`src/rtl/hyperram_xfer_stm.sv`:
```
// HyperRAM transaction sequencer: command-address, initial latency,
// and 1..MAX_BURST word data phase for register and memory space.
module hyperram_xfer_stm #(
    parameter  int MAX_BURST  = 16,
    parameter  int LAT_CYCLES = 6,
    parameter  int FIXED_LAT  = 0,
    parameter  int T_RWR      = 2,
    parameter  int RD_TIMEOUT = 64,
    localparam int LW         = $clog2(MAX_BURST + 1)
) (
    input  logic          i_clk,
    input  logic          i_rst_n,
    input  logic          i_cmd_valid,
    output logic          o_cmd_ready,
    input  logic          i_cmd_rw,
    input  logic          i_cmd_as,
    input  logic [31:0]   i_cmd_addr,
    input  logic [LW-1:0] i_cmd_len,
    input  logic [15:0]   i_wr_data,
    input  logic [1:0]    i_wr_mask,
    output logic          o_wr_ready,
    output logic [15:0]   o_rd_data,
    output logic          o_rd_valid,
    output logic          o_done,
    output logic          o_err,
    output logic          o_busy,
    output logic          o_csn,
    output logic          o_oe,
    output logic          o_oe_clk,
    output logic [15:0]   o_dq_out,
    input  logic [15:0]   i_dq_in,
    input  logic          i_rwds_in,
    output logic          o_rwds_out,
    output logic          o_rwds_oe
);

    localparam int C1 = (2 * LAT_CYCLES > RD_TIMEOUT) ? 2 * LAT_CYCLES : RD_TIMEOUT;
    localparam int C2 = (C1 > T_RWR) ? C1 : T_RWR;
    localparam int CW = $clog2(C2 + 4);

    typedef enum logic [2:0] {
        S_IDLE, S_CA, S_LAT, S_DATA, S_DONE, S_RECOV
    } state_t;

    state_t        r_state;
    state_t        w_nxt;
    logic [CW-1:0] r_cyc;
    logic [LW-1:0] r_words;
    logic [LW-1:0] r_len;
    logic [47:0]   r_ca;
    logic          r_rw;
    logic          r_as;
    logic          r_err;
    logic          r_rej;
    logic          r_lat_dbl;
    logic          r_live;
    logic [15:0]   r_rd_data;
    logic          r_rd_valid;

    logic          w_acc;
    logic          w_bad;
    logic          w_cap;
    logic          w_to;
    logic          w_last;
    logic [CW-1:0] w_lat_len;

    assign w_bad     = (i_cmd_len == '0) || (i_cmd_len > LW'(MAX_BURST));
    assign w_last    = (r_words == r_len - LW'(1));
    assign w_lat_len = ((FIXED_LAT != 0) || r_lat_dbl) ? CW'(2 * LAT_CYCLES)
                                                       : CW'(LAT_CYCLES);
    assign o_rd_data  = r_rd_data;
    assign o_rd_valid = r_rd_valid;

    // Next-state and bus/handshake outputs decoded from the current state
    always_comb begin
        w_nxt       = r_state;
        w_acc       = 1'b0;
        w_cap       = 1'b0;
        w_to        = 1'b0;
        o_cmd_ready = 1'b0;
        o_busy      = 1'b1;
        o_csn       = 1'b1;
        o_oe        = 1'b0;
        o_oe_clk    = 1'b0;
        o_dq_out    = 16'h0000;
        o_wr_ready  = 1'b0;
        o_rwds_out  = 1'b0;
        o_rwds_oe   = 1'b0;
        o_done      = 1'b0;
        o_err       = 1'b0;
        unique case (r_state)
            S_IDLE: begin
                o_busy      = 1'b0;
                o_cmd_ready = r_live;
                if (i_cmd_valid && r_live) begin
                    w_acc = 1'b1;
                    w_nxt = w_bad ? S_DONE : S_CA;
                end
            end
            S_CA: begin
                o_csn    = 1'b0;
                o_oe     = 1'b1;
                o_oe_clk = 1'b1;
                case (r_cyc[1:0])
                    2'd0:    o_dq_out = r_ca[47:32];
                    2'd1:    o_dq_out = r_ca[31:16];
                    default: o_dq_out = r_ca[15:0];
                endcase
                if (r_cyc == CW'(2))
                    w_nxt = (r_as && !r_rw) ? S_DATA : S_LAT;
            end
            S_LAT: begin
                o_csn    = 1'b0;
                o_oe_clk = 1'b1;
                if (r_cyc == w_lat_len - CW'(1))
                    w_nxt = S_DATA;
            end
            S_DATA: begin
                o_csn    = 1'b0;
                o_oe_clk = 1'b1;
                if (!r_rw) begin
                    o_oe       = 1'b1;
                    o_dq_out   = i_wr_data;
                    o_wr_ready = 1'b1;
                    o_rwds_oe  = !r_as;
                    o_rwds_out = !r_as && (|i_wr_mask);
                    if (w_last)
                        w_nxt = S_DONE;
                end else begin
                    w_cap = i_rwds_in;
                    if (w_cap && w_last) begin
                        w_nxt = S_DONE;
                    end else if (!w_cap && r_cyc == CW'(RD_TIMEOUT - 1)) begin
                        w_to  = 1'b1;
                        w_nxt = S_DONE;
                    end
                end
            end
            S_DONE: begin
                o_done = 1'b1;
                o_err  = r_err;
                w_nxt  = r_rej ? S_IDLE : S_RECOV;
            end
            S_RECOV: begin
                if (r_cyc == CW'(T_RWR - 1))
                    w_nxt = S_IDLE;
            end
            default: w_nxt = S_IDLE;
        endcase
    end

    // State register
    always_ff @(posedge i_clk or negedge i_rst_n) begin
        if (!i_rst_n) r_state <= S_IDLE;
        else          r_state <= w_nxt;
    end

    // Command latch, phase counters, latency flag and read capture
    always_ff @(posedge i_clk or negedge i_rst_n) begin
        if (!i_rst_n) begin
            r_live     <= 1'b0;
            r_cyc      <= '0;
            r_words    <= '0;
            r_len      <= '0;
            r_ca       <= '0;
            r_rw       <= 1'b0;
            r_as       <= 1'b0;
            r_err      <= 1'b0;
            r_rej      <= 1'b0;
            r_lat_dbl  <= 1'b0;
            r_rd_data  <= '0;
            r_rd_valid <= 1'b0;
        end else begin
            r_live     <= 1'b1;
            r_rd_valid <= w_cap;
            if (w_cap)
                r_rd_data <= i_dq_in;
            if (w_nxt != r_state || w_cap)
                r_cyc <= '0;
            else if (r_state != S_IDLE)
                r_cyc <= r_cyc + CW'(1);
            if (r_state != S_DATA)
                r_words <= '0;
            else if (!r_rw || w_cap)
                r_words <= r_words + LW'(1);
            if (r_state == S_CA && r_cyc == '0)
                r_lat_dbl <= i_rwds_in;
            if (w_acc) begin
                r_rw  <= i_cmd_rw;
                r_as  <= i_cmd_as;
                r_len <= i_cmd_len;
                r_err <= w_bad;
                r_rej <= w_bad;
                r_ca  <= {i_cmd_rw, i_cmd_as, 1'b1, i_cmd_addr[31:3],
                          13'd0, i_cmd_addr[2:0]};
            end else if (w_to) begin
                r_err <= 1'b1;
            end
        end
    end

endmodule

```
`config.mk`:
```
export PLATFORM = ihp-sg13g2
export DESIGN_NAME = hyperram_xfer_stm
export DESIGN_NICKNAME = d
export VERILOG_FILES = /design/src/rtl/hyperram_xfer_stm.sv
export SDC_FILE = /design/constraint.sdc
export NUM_CORES = 1
export LEC_CHECK = 0
export BUFFER_PORTS_ARGS = -buffer_cell sg13g2_buf_2
export CORE_MARGIN = 30
export CORE_UTILIZATION = 50
export DETAILED_ROUTE_END_ITERATION = 7
export PLACE_DENSITY = 0.78
export SLEW_MARGIN = 20
export SYNTH_ARGS = -nofsm -noshare
export SYNTH_HDL_FRONTEND = slang
export SYNTH_SLANG_ARGS = --single-unit
```
`constraint.sdc`:
```
create_clock -name i_clk -period 1.73 [get_ports i_clk]
set_clock_uncertainty 0.15 [all_clocks]
set_input_delay 0.0865 -clock i_clk [delete_from_list [all_inputs] [get_ports i_clk]]
set_output_delay 0.0865 -clock i_clk [all_outputs]
set_load 0.005 [all_outputs]
```
After elaboration in Yosys (flattened, before gate mapping)
Cells that the tools add are included.
- word-level logic and storage cells: 96
- register bits: 78
- bits of input ports: 77
- output and inout port bits: 43
- $add $sub $neg: 4
- eq/ne operators: 13
- $lt $le $gt $ge: 1
- multiplexer cells: 43
- reduce and logical (&&, ||, !) cells: 22
- operator list (cell ; number):
    16-bit one-hot mux with 2 select lines ; 2
    3-bit 2-to-1 mux ; 10
    1-bit 2-to-1 mux ; 23
    3-bit one-hot mux with 6 select lines ; 1
    16-bit 2-to-1 mux ; 1
    7-bit 2-to-1 mux ; 2
    5-bit 2-to-1 mux ; 2
    7-bit by 1-bit adder with 7-bit output (second input constant) ; 1
    7-bit by 1-bit == test with 1-bit output (second input constant) ; 1
    7-bit by 2-bit == test with 1-bit output (second input constant) ; 1
    7-bit by 6-bit == test with 1-bit output (second input constant) ; 1
    7-bit == test ; 1
    7-bit zero test ; 1
    3-bit by 2-bit == test with 1-bit output (second input constant) ; 2
    3-bit == test (second input constant) ; 2
    1-bit logical AND ; 6
    2-bit nonzero test ; 3
    5-bit by 1-bit adder with 5-bit output (second input constant) ; 1
    5-bit == test ; 1
    5-bit greater-than comparator (second input constant) ; 1
    5-bit zero test ; 1
    4-bit by 1-bit subtractor with 5-bit output (second input constant) ; 1
    5-bit by 1-bit subtractor with 5-bit output (second input constant) ; 1
    4-bit 2-to-1 mux ; 1
    12 further kinds ; 16

Logic depth before layout (Yosys ltp)
Gate-level depths: netlist of the first run.
- depth after elaboration: 9
- depth in mapped cells: 9
- gate-level depth less buffers: 6

Worst setup path before layout of the first run
OpenSTA, ideal clock, no wires.
- path kind: register -> register
- start: reg r_cyc[4]
- end: reg r_cyc[0]
- path slack: 0.347 ns
- buffers on the path: 1
- library setup time: 0.128 ns
- arrival: 1.105 ns
- data required time: 1.452 ns
- period minus slack after synthesis: 1.383 ns
- stages on the path, launching flop included: 8
- cell sequence: dfrbpq_1 > or3_1 > or4_1 > nand4_1 > nand3_1 > a221oi_1 > buf_4 > nor4_2
- longest elaborated chain between the ends: 9
- elaborated cells between the ends (all ways): 16
- classes of those cells: eq/ne: 5; mux: 8; reduce/logical: 3
- ends and longest elaborated chain (item ; line ; RTL):
    start, declared ; 47 ; logic [CW-1:0] r_cyc;
    start signal, assigned ; 181 ; r_cyc <= r_cyc + CW'(1);
    7-bit by 6-bit == test with 1-bit output ; 133 ; end else if (!w_cap && r_cyc == CW'(RD_TIMEOUT - 1)) begin
    1-bit logical AND ; 133 ;
    3-bit 2-to-1 mux ; 133 ;
    3-bit 2-to-1 mux ; 131 ; if (w_cap && w_last) begin
    3-bit 2-to-1 mux ; 121 ; if (!r_rw) begin
    3-bit one-hot mux with 6 select lines * ; 91 ; unique case (r_state)
    3-bit inequality test * ; 178 ; if (w_nxt != r_state || w_cap)
    1-bit logical OR * ; 178 ;
    7-bit 2-to-1 mux or 2-bit nonzero test (tied branches) ; n/a ;
Every way passes the cells marked *; elsewhere a longest branch is shown, timed or not.
A chain may end at the register's enable or synchronous reset.

Worst setup path in the final report of the first run
- start: reg r_state[2]
- end: reg r_rd_data[4], in the netlist o_rd_data[4]
- longest elaborated chain between the ends: 2
- ends and longest elaborated chain (item ; line ; RTL):
    start, declared ; 45 ; state_t r_state;
    start signal, assigned ; 155 ; else r_state <= w_nxt;
    3-bit by 2-bit == test with 1-bit output ; 91 ;
    1-bit 2-to-1 mux ; 91 ;
    end signal, assigned ; 177 ; r_rd_data <= i_dq_in;
    end, declared ; 57 ; logic [15:0] r_rd_data;
Every way passes these cells.

==> summary.txt, run 1 <==
Floorplan
  – Tapcells: 0
  – Die X: 176 um
  – I/O pins: 120
  – Die H: about 180 um
  – Die area: 31000 um2
  – Rows: 30
  – Starting density of the core: 51.4%
  – Core Box Area: 13100 um2

Global routing
  – First-pass GRT wire length: around 26000 um
  – Vias in the first global route: 3480
  – Gr ovfl total: 0
  – GRT Total Usage: under 10%
  – Largest net degree at the start of global routing: 17
  – Initial antenna violation count: 0

Timing
  – Max_slew headroom: around nine tenths
  – Final hold vios: 0
  – Setup Viol. Count Final: 0
  – Pins over their fanout limit: 1
  – Hold slack: between 0.15 and 0.2 ns
  – Fin crit period: ~1.6 ns
  – Max Slew Vio Count: 0
  – Fmax: 0.610 GHz
  – Sum Neg Setup Slack: 0 ns
  – Final period util: a little over nine tenths
  – Final worst slack: about 0.089 ns
  – Worst-Margin Slew: between 0.2 and 0.3 ns

Placement
  – HPWL Detailed: around 13000 um
  – Gpl congestion: ~0.56
  – Placed cell count: 478
  – Dpl ws: between 0.1 and 0.15 ns
  – PortBufs: 119

Clocking
  – Clock tree root buffer cell: buf_4
  – CTS tree: built
  – Clock buffer count from CTS: 17
  – H-tree levels: 4
  – Clock-pin slew on the worst setup and hold paths: approximately 0.030 ns
  – Clk Latency, worst-skew pair: about 0.33 ns
  – Clock sink total: 76
  – Max Buffers Root-to-Sink: 2

Synthesis
  – Cells after synthesis: about 330
  – Synth Net Count: a little over 400
  – Top post-synthesis cells by area: dfrbpq_1, mux2_1, nand2_1, a22oi_1, nor4_2
  – Commonest cells post-synth: dfrbpq_1, mux2_1, nand2_1, nor2_1, a22oi_1
  – Syn avg cell area: 20.2 um2
  – Post-synthesis cell type count: 35
  – Largest area contributor in the netlist: dfrbpq_1
  – Synth Cell Area: between 6000 and 7000 um2
  – Most frequent cell after synthesis: dfrbpq_1
  – Seq cells post-synth: 76
  – Yosys Warn Count: 1
  – Synth Flop Type: dfrbpq_1
  – Post-synthesis sequential area ratio: 55.2%
  – Post-synth top area share: between 50 and 60%

Cells and area
  – Area Overhead vs Synth: 39.4%
  – Ant. Diodes: 0
  – Fin cells: approximately 560
  – Fin nets: ~640
  – Layout cell share with drive strength beyond 1: between 20% and 30%

Power
  – Clk pwr share: approximately 17%
  – Switching share of total power: between 20% and 30%
  – Reg power frac: between 50 and 60%
  – Pwr/cell area: around 720 nW/um2
  – Power Internal: 5.13 mW
  – Power after layout: approximately 6.8 mW
  – Gate power share: around 29%
  – IR drop worst, VDD: 8.40 mV
  – Leakage: approximately 320 nW
  – Net switching power: between 1.5 and 2 mW

Routing
  – Via/cell ratio: between 5 and 6
  – 1st-iter DRT viols: between 150 and 200
  – DRC viols: 0
  – Total Routed Length: 17400 um
  – WL/cell: a little over 30 um
  – Vias: roughly 3300
  – DRT Pass-1 Iters: 4
  – Final ANT Viol Nets: 0

Run status
  – Failing checks: max-fanout violations
  – Status: finished, violations left

Setup path
  – Cell chain of the critical path: buf_1, nor2_1, and2_1, nand3_1, inv_2, mux2_1, dlygate4sd3_1
  – Buf/Inv on CP: 3
  – CP peak stage delay: about 0.37 ns
  – Slowest cell on crit path: dlygate4sd3_1
  – CP Max Fanout: 6
  – Delay-heaviest family, CP: buffers and inverters
  – CP arrival: roughly 1.7 ns
  – CP endpoint kind: register
  – Data required time of the worst path: between 1.5 and 2 ns
  – CP Launch Type: register
  – Critical path type: reg2reg

Worst hold path
  – Hold crit path type: in2reg

Run
  – Max cap viols: 0
[cell usage in the layout, fill, tap and decap left out, drive strengths merged, types with 8 or more instances in the layout]
master,instances
dfrbpq,76
nor3,9
mux2,56
buf,180
dlygate4sd3,59
nor4,11
inv,14
and2,8
o21ai,8
xnor2,10
a22oi,17
nand2,46
nor2,19
[power groups by stage]
| stage | Sequential [mW] | Clock [mW] | Combinational, mW |
|---|---|---|---|
| finish | 3.66 | 1.16 | 2.00 |
| global route | 3.71 | 1.25 | 2.18 |
| detailed placement | 3.67 | 0 | 1.85 |
| floorplan | 3.57 | 0 | 1.19 |
| global placement | 3.65 | 0 | 1.79 |
| CTS | 3.65 | 1.18 | 1.98 |
[routing by layer]
layer   track usage [%]  share of wire, %  wire, um
Metal2             20.9                56      9750
Metal3             10.2                39      6730
Metal4            0.632               5.3       925
Metal5                0                 0         0
[kinds of logic after synthesis]
family          share of synthesized area [%]
simple gates                             17.2
buf+inv                                  3.47
other cells                             0.108
xor+xnor                                 3.44
compound gates                           5.45
mux                                      15.1
flops                                    55.2
[path summary, 6_finish.rpt]
kind / startpoint / end / slack, ns / cells past startpoint
hold / removal: i_cmd_addr[1] / r_ca[1] / 0.15 / 3
hold reg to reg: r_ca[45] / r_ca[45] / 0.16 / 1
max in group asynchronous: i_rst_n / o_rd_data[11] / 0.70 / 4
min in group asynchronous: i_rst_n / r_cyc[2] / 0.18 / 2
setup / recovery: r_state[2] / o_rd_data[4] / 0.09 / 7
setup reg to reg: r_state[2] / o_rd_data[4] / 0.09 / 7
[layout make-up]
cell class,count,area (um2)
clock buffer,17,392
clock inverter,4,21.8
fill,546,3720
inverter,10,56.2
multi-input combinational,231,2810
sequential,76,3720
tie,1,7.26
timing repair buffer,222,2390
[timing repair]
action	in CTS	in global routing
setup endpoints to repair	14	17
resized for setup	3	11
hold buffers	59	0
endpoints found under the hold margin	65	0
setup buffers	3	0
[sequential cells by signal, summed over array words and instances (netlist names)]
name        count
o_rd_data      16
r_err           1
r_live          1
r_len           5
r_words         5
r_cyc           7
r_rw            1
r_state         3
o_rd_valid      1
r_ca           34
r_lat_dbl       1
r_rej           1
[worst min-delay path, stage by stage]
cell and delay (ns):
dlygate4sd3_1 0.34, buf_2 0.07, mux2_1 0.08
[per-stage QoR]
| step | utilization, % | instance area, um2 |
|---|---|---|
| floorplan | - | 6740 |
| global placement | 60.6 | 7950 |
| detailed placement | 60.6 | 7950 |
| CTS | 71.3 | 9360 |
| global route | 71.6 | 9400 |
| finish | 71.6 | 9400 |
Power figures use the tool's default switching activity.
==> inputs of run 2 (changes only) <==
--- a/config.mk
+++ b/config.mk
@@ -5,6 +5,7 @@
 export SDC_FILE = /design/constraint.sdc
 export NUM_CORES = 1
 export LEC_CHECK = 0
+export ABC_AREA = 1
 export BUFFER_PORTS_ARGS = -buffer_cell sg13g2_buf_2
 export CORE_MARGIN = 30
 export CORE_UTILIZATION = 50
==> run 2 against run 1 <==
The flow still finishes with violations (max-fanout violations); sequential share of layout area decreased by 0.50 points; hold slack got worse by 0.0065 ns; register-to-register slack about the same; sequential power decreased by 3%; via count increased by 5.7%; power decreased by 0.20%; first-iteration DRC count decreased by 18%; routed wire length increased by 0.71%; die area increased by 0.14%; critical path type unchanged.
==> summary.txt, run 2 <==
Run status
  – Status: finished, violations left
  – Failing checks: max-fanout violations

Synthesis
  – Synth Flop Type: dfrbpq_1
  – Xor/xnor share of the synthesized area: under 10%
  – Post-synthesis cell type count: 26
  – Syn avg cell area: about 18 um2
  – Most frequent cell after synthesis: nand2_1
  – Yosys Warn Count: 1
  – Mux contribution to synthesized area: 13.7%
  – Synth Cell Area: between 6000 and 7000 um2
  – Commonest cells post-synth: nand2_1, dfrbpq_1, mux2_1, inv_1, nor2_1
  – Largest family of logic cells by synthesized area: simple AND/OR/NAND/NOR gates
  – Seq cells post-synth: 76
  – Top post-synthesis cells by area: dfrbpq_1, mux2_1, nand2_1, nor2_1, nand3_1
  – Post-synthesis simple-gate area fraction: around a fifth
  – Cells after synthesis: between 300 and 400
  – Synth Net Count: 459
  – Largest area contributor in the netlist: dfrbpq_1
  – Post-synth top area share: ~55%
  – Post-synthesis sequential area ratio: a little under three fifths
  – Compound-Gate Fraction of Synth Area: 3.70%

Clocking
  – H-tree levels: 4
  – Clock buffer count from CTS: 17
  – Clk Latency, worst-skew pair: 0.33 ns
  – CTS tree: built
  – Clock tree root buffer cell: buf_4
  – Clock-pin slew on the worst setup and hold paths: approximately 0.03 ns
  – Clock sink total: 76
  – Max Buffers Root-to-Sink: 2

Timing
  – Final period util: between 90% and 100%
  – Setup Viol. Count Final: 0
  – Fmax: roughly 0.61 GHz
  – Fin crit period: roughly 1.6 ns
  – Pins over their fanout limit: 1
  – Max_slew headroom: 91.1%
  – Hold slack: roughly 0.15 ns
  – Sum Neg Setup Slack: 0 ns
  – Worst-Margin Slew: ~0.22 ns
  – Final hold vios: 0
  – Max Slew Vio Count: 0
  – Final worst slack: 0.0886 ns

Routing
  – Vias: about 3500
  – DRT Pass-1 Iters: 4
  – 1st-iter DRT viols: 134
  – WL/cell: between 20 and 30 um
  – Via/cell ratio: 5.60
  – Total Routed Length: 17500 um
  – Final ANT Viol Nets: 0
  – DRC viols: 0

Power
  – IR drop worst, VDD: about 10 mV
  – Leakage: approximately 310 nW
  – Pwr/cell area: around 710 nW/um2
  – Power after layout: roughly 7 mW

Placement
  – Gpl congestion: between 0.5 and 0.6
  – Dpl ws: roughly 0.14 ns
  – PortBufs: between 100 and 150
  – HPWL Detailed: between 10000 and 15000 um
  – Placed cell count: between 500 and 600
  – Cell Area, Placed: between 7000 and 8000 um2

Cells and area
  – Area Overhead vs Synth: 41.0%
  – Ant. Diodes: 0
  – Layout cell share with drive strength beyond 1: about 25%
  – Fin cells: ~620
  – Commonest cells after routing, fill and taps aside: buf_2, nand2_1, dfrbpq_1, dlygate4sd3_1, mux2_1
  – Layout Utilization: just over 70%
  – Area of all placed cells without fillers: about 9500 um2
  – Filler cells: around 540
  – Fin nets: slightly below 700
  – Reg with most FFs: r_ca
  – Max reg flops: 34
  – Most common cell after layout, fill and taps aside: buf_2

Setup path
  – Data required time of the worst path: 1.79 ns
  – Reg2reg start: r_state[1]
  – Critical path type: reg2reg
  – CP arrival: around 1.7 ns
  – CP endpoint kind: register
  – CP Launch Point: r_state[1]
  – CP Max Fanout: 8
  – CP Launch Type: register

Global routing
  – Largest net degree at the start of global routing: 17
  – Gr ovfl total: 0
  – Vias in the first global route: 3591
  – GRT Total Usage: roughly 7.6%
  – Initial antenna violation count: 0
  – First-pass GRT wire length: between 20000 and 30000 um

Floorplan
  – Die area: around 31000 um2
  – I/O pins: 120
  – Die X: 176 um
  – Die H: about 180 um
  – Starting density of the core: about half
  – Tapcells: 0
  – Core Box Area: between 10000 and 15000 um2
  – Rows: 30

Worst hold path
  – Hold Crit Start: r_ca[45]
  – Hold crit path type: reg2reg

Run
  – Max cap viols: 0
==> run 2: final cells by class <==
class	count	area [um2]	share of cell area [%]
Clock buffer	17	392	4.11
Tie cell	1	7.26	0.0762
Multi-Input combinational cell	264	2770	29.0
Inverter	30	176	1.85
Timing Repair Buffer	229	2440	25.6
Clock inverter	4	21.8	0.229
Sequential cell	76	3730	39.1
==> run 2: path summary, 6_finish.rpt <==
kind | end | slack [ns] | depth (start not counted)
min in group asynchronous | r_cyc[5] | 0.22 | 2
worst max-delay path | r_ca[2] | 0.09 | 9
worst min register to register | r_ca[45] | 0.15 | 1
worst max register to register | r_ca[2] | 0.09 | 9
max in group asynchronous | r_len[3] | 0.70 | 4
worst min-delay path | r_ca[45] | 0.15 | 1
==> run 2: repair_timing <==
item	in CTS	in global routing
gates resized for setup	6	8
pin swaps	0	3
hold buffers	60	0
endpoints found under the setup margin	15	14
setup buffers	0	16
endpoints found under the hold margin	68	0
==> run 2: cells by family after synthesis <==
kind of cell | count (synthesis)
simple gates | 176
flops | 76
mux | 51
buf+inv | 41
compound gates | 27
xor+xnor | 10
other cells | 1
==> run 2: per-layer routing <==
| metal | track usage, % | vias to the layer above | wire (um) |
|---|---|---|---|
| Metal4 | 0.630 | 2 | 793 |
| Metal2 | 19.9 | 1574 | 9920 |
| Metal1 | - | 1794 | - |
| Metal3 | 10.9 | 109 | 6810 |
| Metal5 | 0 | - | 9 |
==> run 2: critical path, stage by stage, from the launching register on <==
cell           delay (ns)
dfrbpq_2             0.19
buf_1                0.08
nor3_2               0.17
inv_2                0.08
nor2b_2              0.09
nand2_2              0.10
buf_1                0.15
nor2_1               0.08
a21oi_1              0.04
dlygate4sd3_1        0.38
==> run 2: where the power goes <==
| part | total, mW | switching [mW] | internal (mW) |
|---|---|---|---|
| clock | 1.16 | 0.455 | 0.702 |
| sequential | 3.54 | 0.281 | 3.25 |
| combinational | 2.11 | 1.02 | 1.08 |
| total | 6.80 | 1.76 | 5.04 |
==> inputs of run 3 (changes only) <==
--- a/config.mk
+++ b/config.mk
@@ -8,9 +8,9 @@
 export ABC_AREA = 1
 export BUFFER_PORTS_ARGS = -buffer_cell sg13g2_buf_2
 export CORE_MARGIN = 30
-export CORE_UTILIZATION = 50
+export CORE_UTILIZATION = 53
 export DETAILED_ROUTE_END_ITERATION = 7
-export PLACE_DENSITY = 0.78
+export PLACE_DENSITY = 0.82
 export SLEW_MARGIN = 20
 export SYNTH_ARGS = -nofsm -noshare
 export SYNTH_HDL_FRONTEND = slang
==> run 3 against run 2 <==
The flow still finishes with violations (max-fanout violations); clock power barely moved; combinational power barely moved; non-clock buffer count fell by 16; sequential power barely moved; flip-flop and latch count did not move; cell count fell by 2.6%; highest routed layer is now Metal4.
==> summary.txt, run 3 (synthesized netlist as in run 2, its figures left out) <==
Run status
  – Status: finished, violations left
  – Failing checks: max-fanout violations

Power
  – Switching share of total power: 26.7%
  – Reg power frac: 52.1%
  – Net switching power: between 1.5 and 2 mW
  – Clk pwr share: 17.2%
  – IR drop worst, VDD: 7.10 mV
  – Leakage: around 260 nW
  – Gate power share: a little under a third
  – Pwr/cell area: between 700 and 800 nW/um2
  – Power Internal: roughly 5 mW

Clocking
  – Clock sink total: 76
  – H-tree levels: 4
  – CTS tree: built
  – Clk Latency, worst-skew pair: approximately 0.34 ns
  – Max Buffers Root-to-Sink: 2
  – Clock-pin slew on the worst setup and hold paths: about 0.030 ns
  – Clock buffer count from CTS: 17
  – Clock tree root buffer cell: buf_4

Cells and area
  – Most common cell after layout, fill and taps aside: buf_2
  – Area occupied by multi-input gates: between 2000 and 3000 um2
  – Ant. Diodes: 0
  – Layout Utilization: 76.8%
  – FF/Latch Area: 3730 um2
  – Area Overhead vs Synth: 39.9%
  – Fin nets: 680
  – Layout cell share with drive strength beyond 1: between 20 and 30%
  – Reg with most FFs: r_ca
  – Filler cells: about 480
  – Commonest cells after routing, fill and taps aside: buf_2, nand2_1, dfrbpq_1, dlygate4sd3_1, mux2_1
  – Max reg flops: 34

Worst hold path
  – Hold crit path type: reg2reg
  – Hold Crit Start: r_ca[45]

Setup path
  – CP Launch Point: r_cyc[4]
  – CP Max Fanout: 7
  – Reg2reg start: r_cyc[4]
  – Critical path type: reg2reg
  – CP arrival: between 1.5 and 2 ns
  – CP endpoint kind: register
  – Data required time of the worst path: roughly 1.8 ns
  – CP Launch Type: register

Timing
  – Max_slew headroom: 90.8%
  – Final period util: between 90% and 100%
  – Setup Viol. Count Final: 0
  – Worst-Margin Slew: between 0.2 and 0.25 ns
  – Final hold vios: 0
  – Max Slew Vio Count: 0
  – Fmax: slightly above 0.6 GHz
  – Final worst slack: slightly below 0.09 ns
  – Fin crit period: around 1.6 ns
  – Pins over their fanout limit: 1

Global routing
  – Gr ovfl total: 0
  – Initial antenna violation count: 0
  – Vias in the first global route: ~3600
  – GRT Total Usage: under 10%
  – Largest net degree at the start of global routing: 17
  – First-pass GRT wire length: roughly 27000 um

Floorplan
  – Die area: about 30000 um2
  – Die H: about 170 um
  – Die X: around 170 um
  – Core Box Area: about 12000 um2
  – Starting density of the core: a little over half
  – I/O pins: 120
  – Rows: 29
  – Tapcells: 0

Placement
  – HPWL Detailed: around 13000 um
  – Dpl ws: roughly 0.14 ns
  – PortBufs: 119
  – Gpl congestion: around 0.56

Routing
  – WL/cell: slightly above 30 um
  – DRT Pass-1 Iters: 4
  – DRT Metal2 WL: 10200 um
  – 1st-iter DRT viols: between 150 and 200
  – Metal4 WL post-DR: between 900 and 1000 um
  – Via/cell ratio: approximately 5.9
  – Final ANT Viol Nets: 0
  – Total Routed Length: around 18000 um
  – Vias: 3548
  – WL Metal3: 7310 um
  – DRC viols: 0

Run
  – Max cap viols: 0
==> run 3: changes by cell type in the layout (fill, tap and decap cells not counted), moves of 2 or more <==
cell,previous run,this run
buf_1,45,26
dlygate4sd3_1,60,58
buf_2,123,125
buf_8,16,18
nor3_1,19,17
nor3_2,3,5
==> run 3: critical path: stages (launching register included) <==
cell and delay (ns):
dfrbpq_1 0.21, nor3_2 0.13, nand2_1 0.12, nor2_1 0.15, nand2_1 0.08, nand2_1 0.04
o21ai_1 0.05, nor2_1 0.12, nor2_1 0.06, nor2_1 0.08, nand2_2 0.13, nor3_1 0.17
==> run 3: through the flow <==
step	hold WS (ns)	instances	power, mW	TNS [ns]	instance area (um2)
after floorplan	0.0335	382	4.62	0	6760
after global placement	0.123	516	5.34	0	7920
after detailed placement	0.125	516	5.43	0	7920
after CTS	0.134	599	6.73	0	9340
after global routing	0.134	605	7.16	-0.0560	9460
final	0.137	605	6.84	0	9460
==> run 3: worst paths after layout <==
path	end	slack, ns	cells after the start
setup / recovery	r_cyc[0]	0.09	11
hold / removal	r_ca[45]	0.14	1
setup reg to reg	r_cyc[0]	0.09	11
hold reg to reg	r_ca[45]	0.14	1
max in group asynchronous	r_ca[21]	0.79	4
min in group asynchronous	r_cyc[3]	0.17	2
==> run 3: what timing repair did <==
item / in CTS / in global routing
setup endpoints to repair: 17 / 21
hold buffers: 58 / 0
setup buffers: 4 / 6
endpoints found under the hold margin: 69 / 0
gates resized for setup: 6 / 16
gates cloned: 0 / 0
pin swaps: 1 / 4
==> run 3: cell type report <==
type                    count  area share (%)
clock buffers              17            4.14
clock inverters             4           0.230
multi-input cells         264            29.5
inverters                  30            1.86
flip-flops and latches     76            39.4
tie cells                   1          0.0767
repair buffers            213            24.8
==> run 3: routing by layer <==
layer	up-vias	GRT usage, %	part of all wire (%)
Metal4	0	0.844	5.4
Metal2	1643	21.9	55
Metal3	135	11.4	40
Metal5	-	0	0
Metal1	1770	-	-
==> run 3: power groups by stage <==
stage | combinational, mW | clock, mW | sequential [mW]
after floorplan | 1.17 | 0 | 3.46
after global placement | 1.79 | 0 | 3.54
after detailed placement | 1.87 | 0 | 3.56
after CTS | 1.99 | 1.18 | 3.55
after global routing | 2.30 | 1.25 | 3.61
final | 2.10 | 1.17 | 3.56
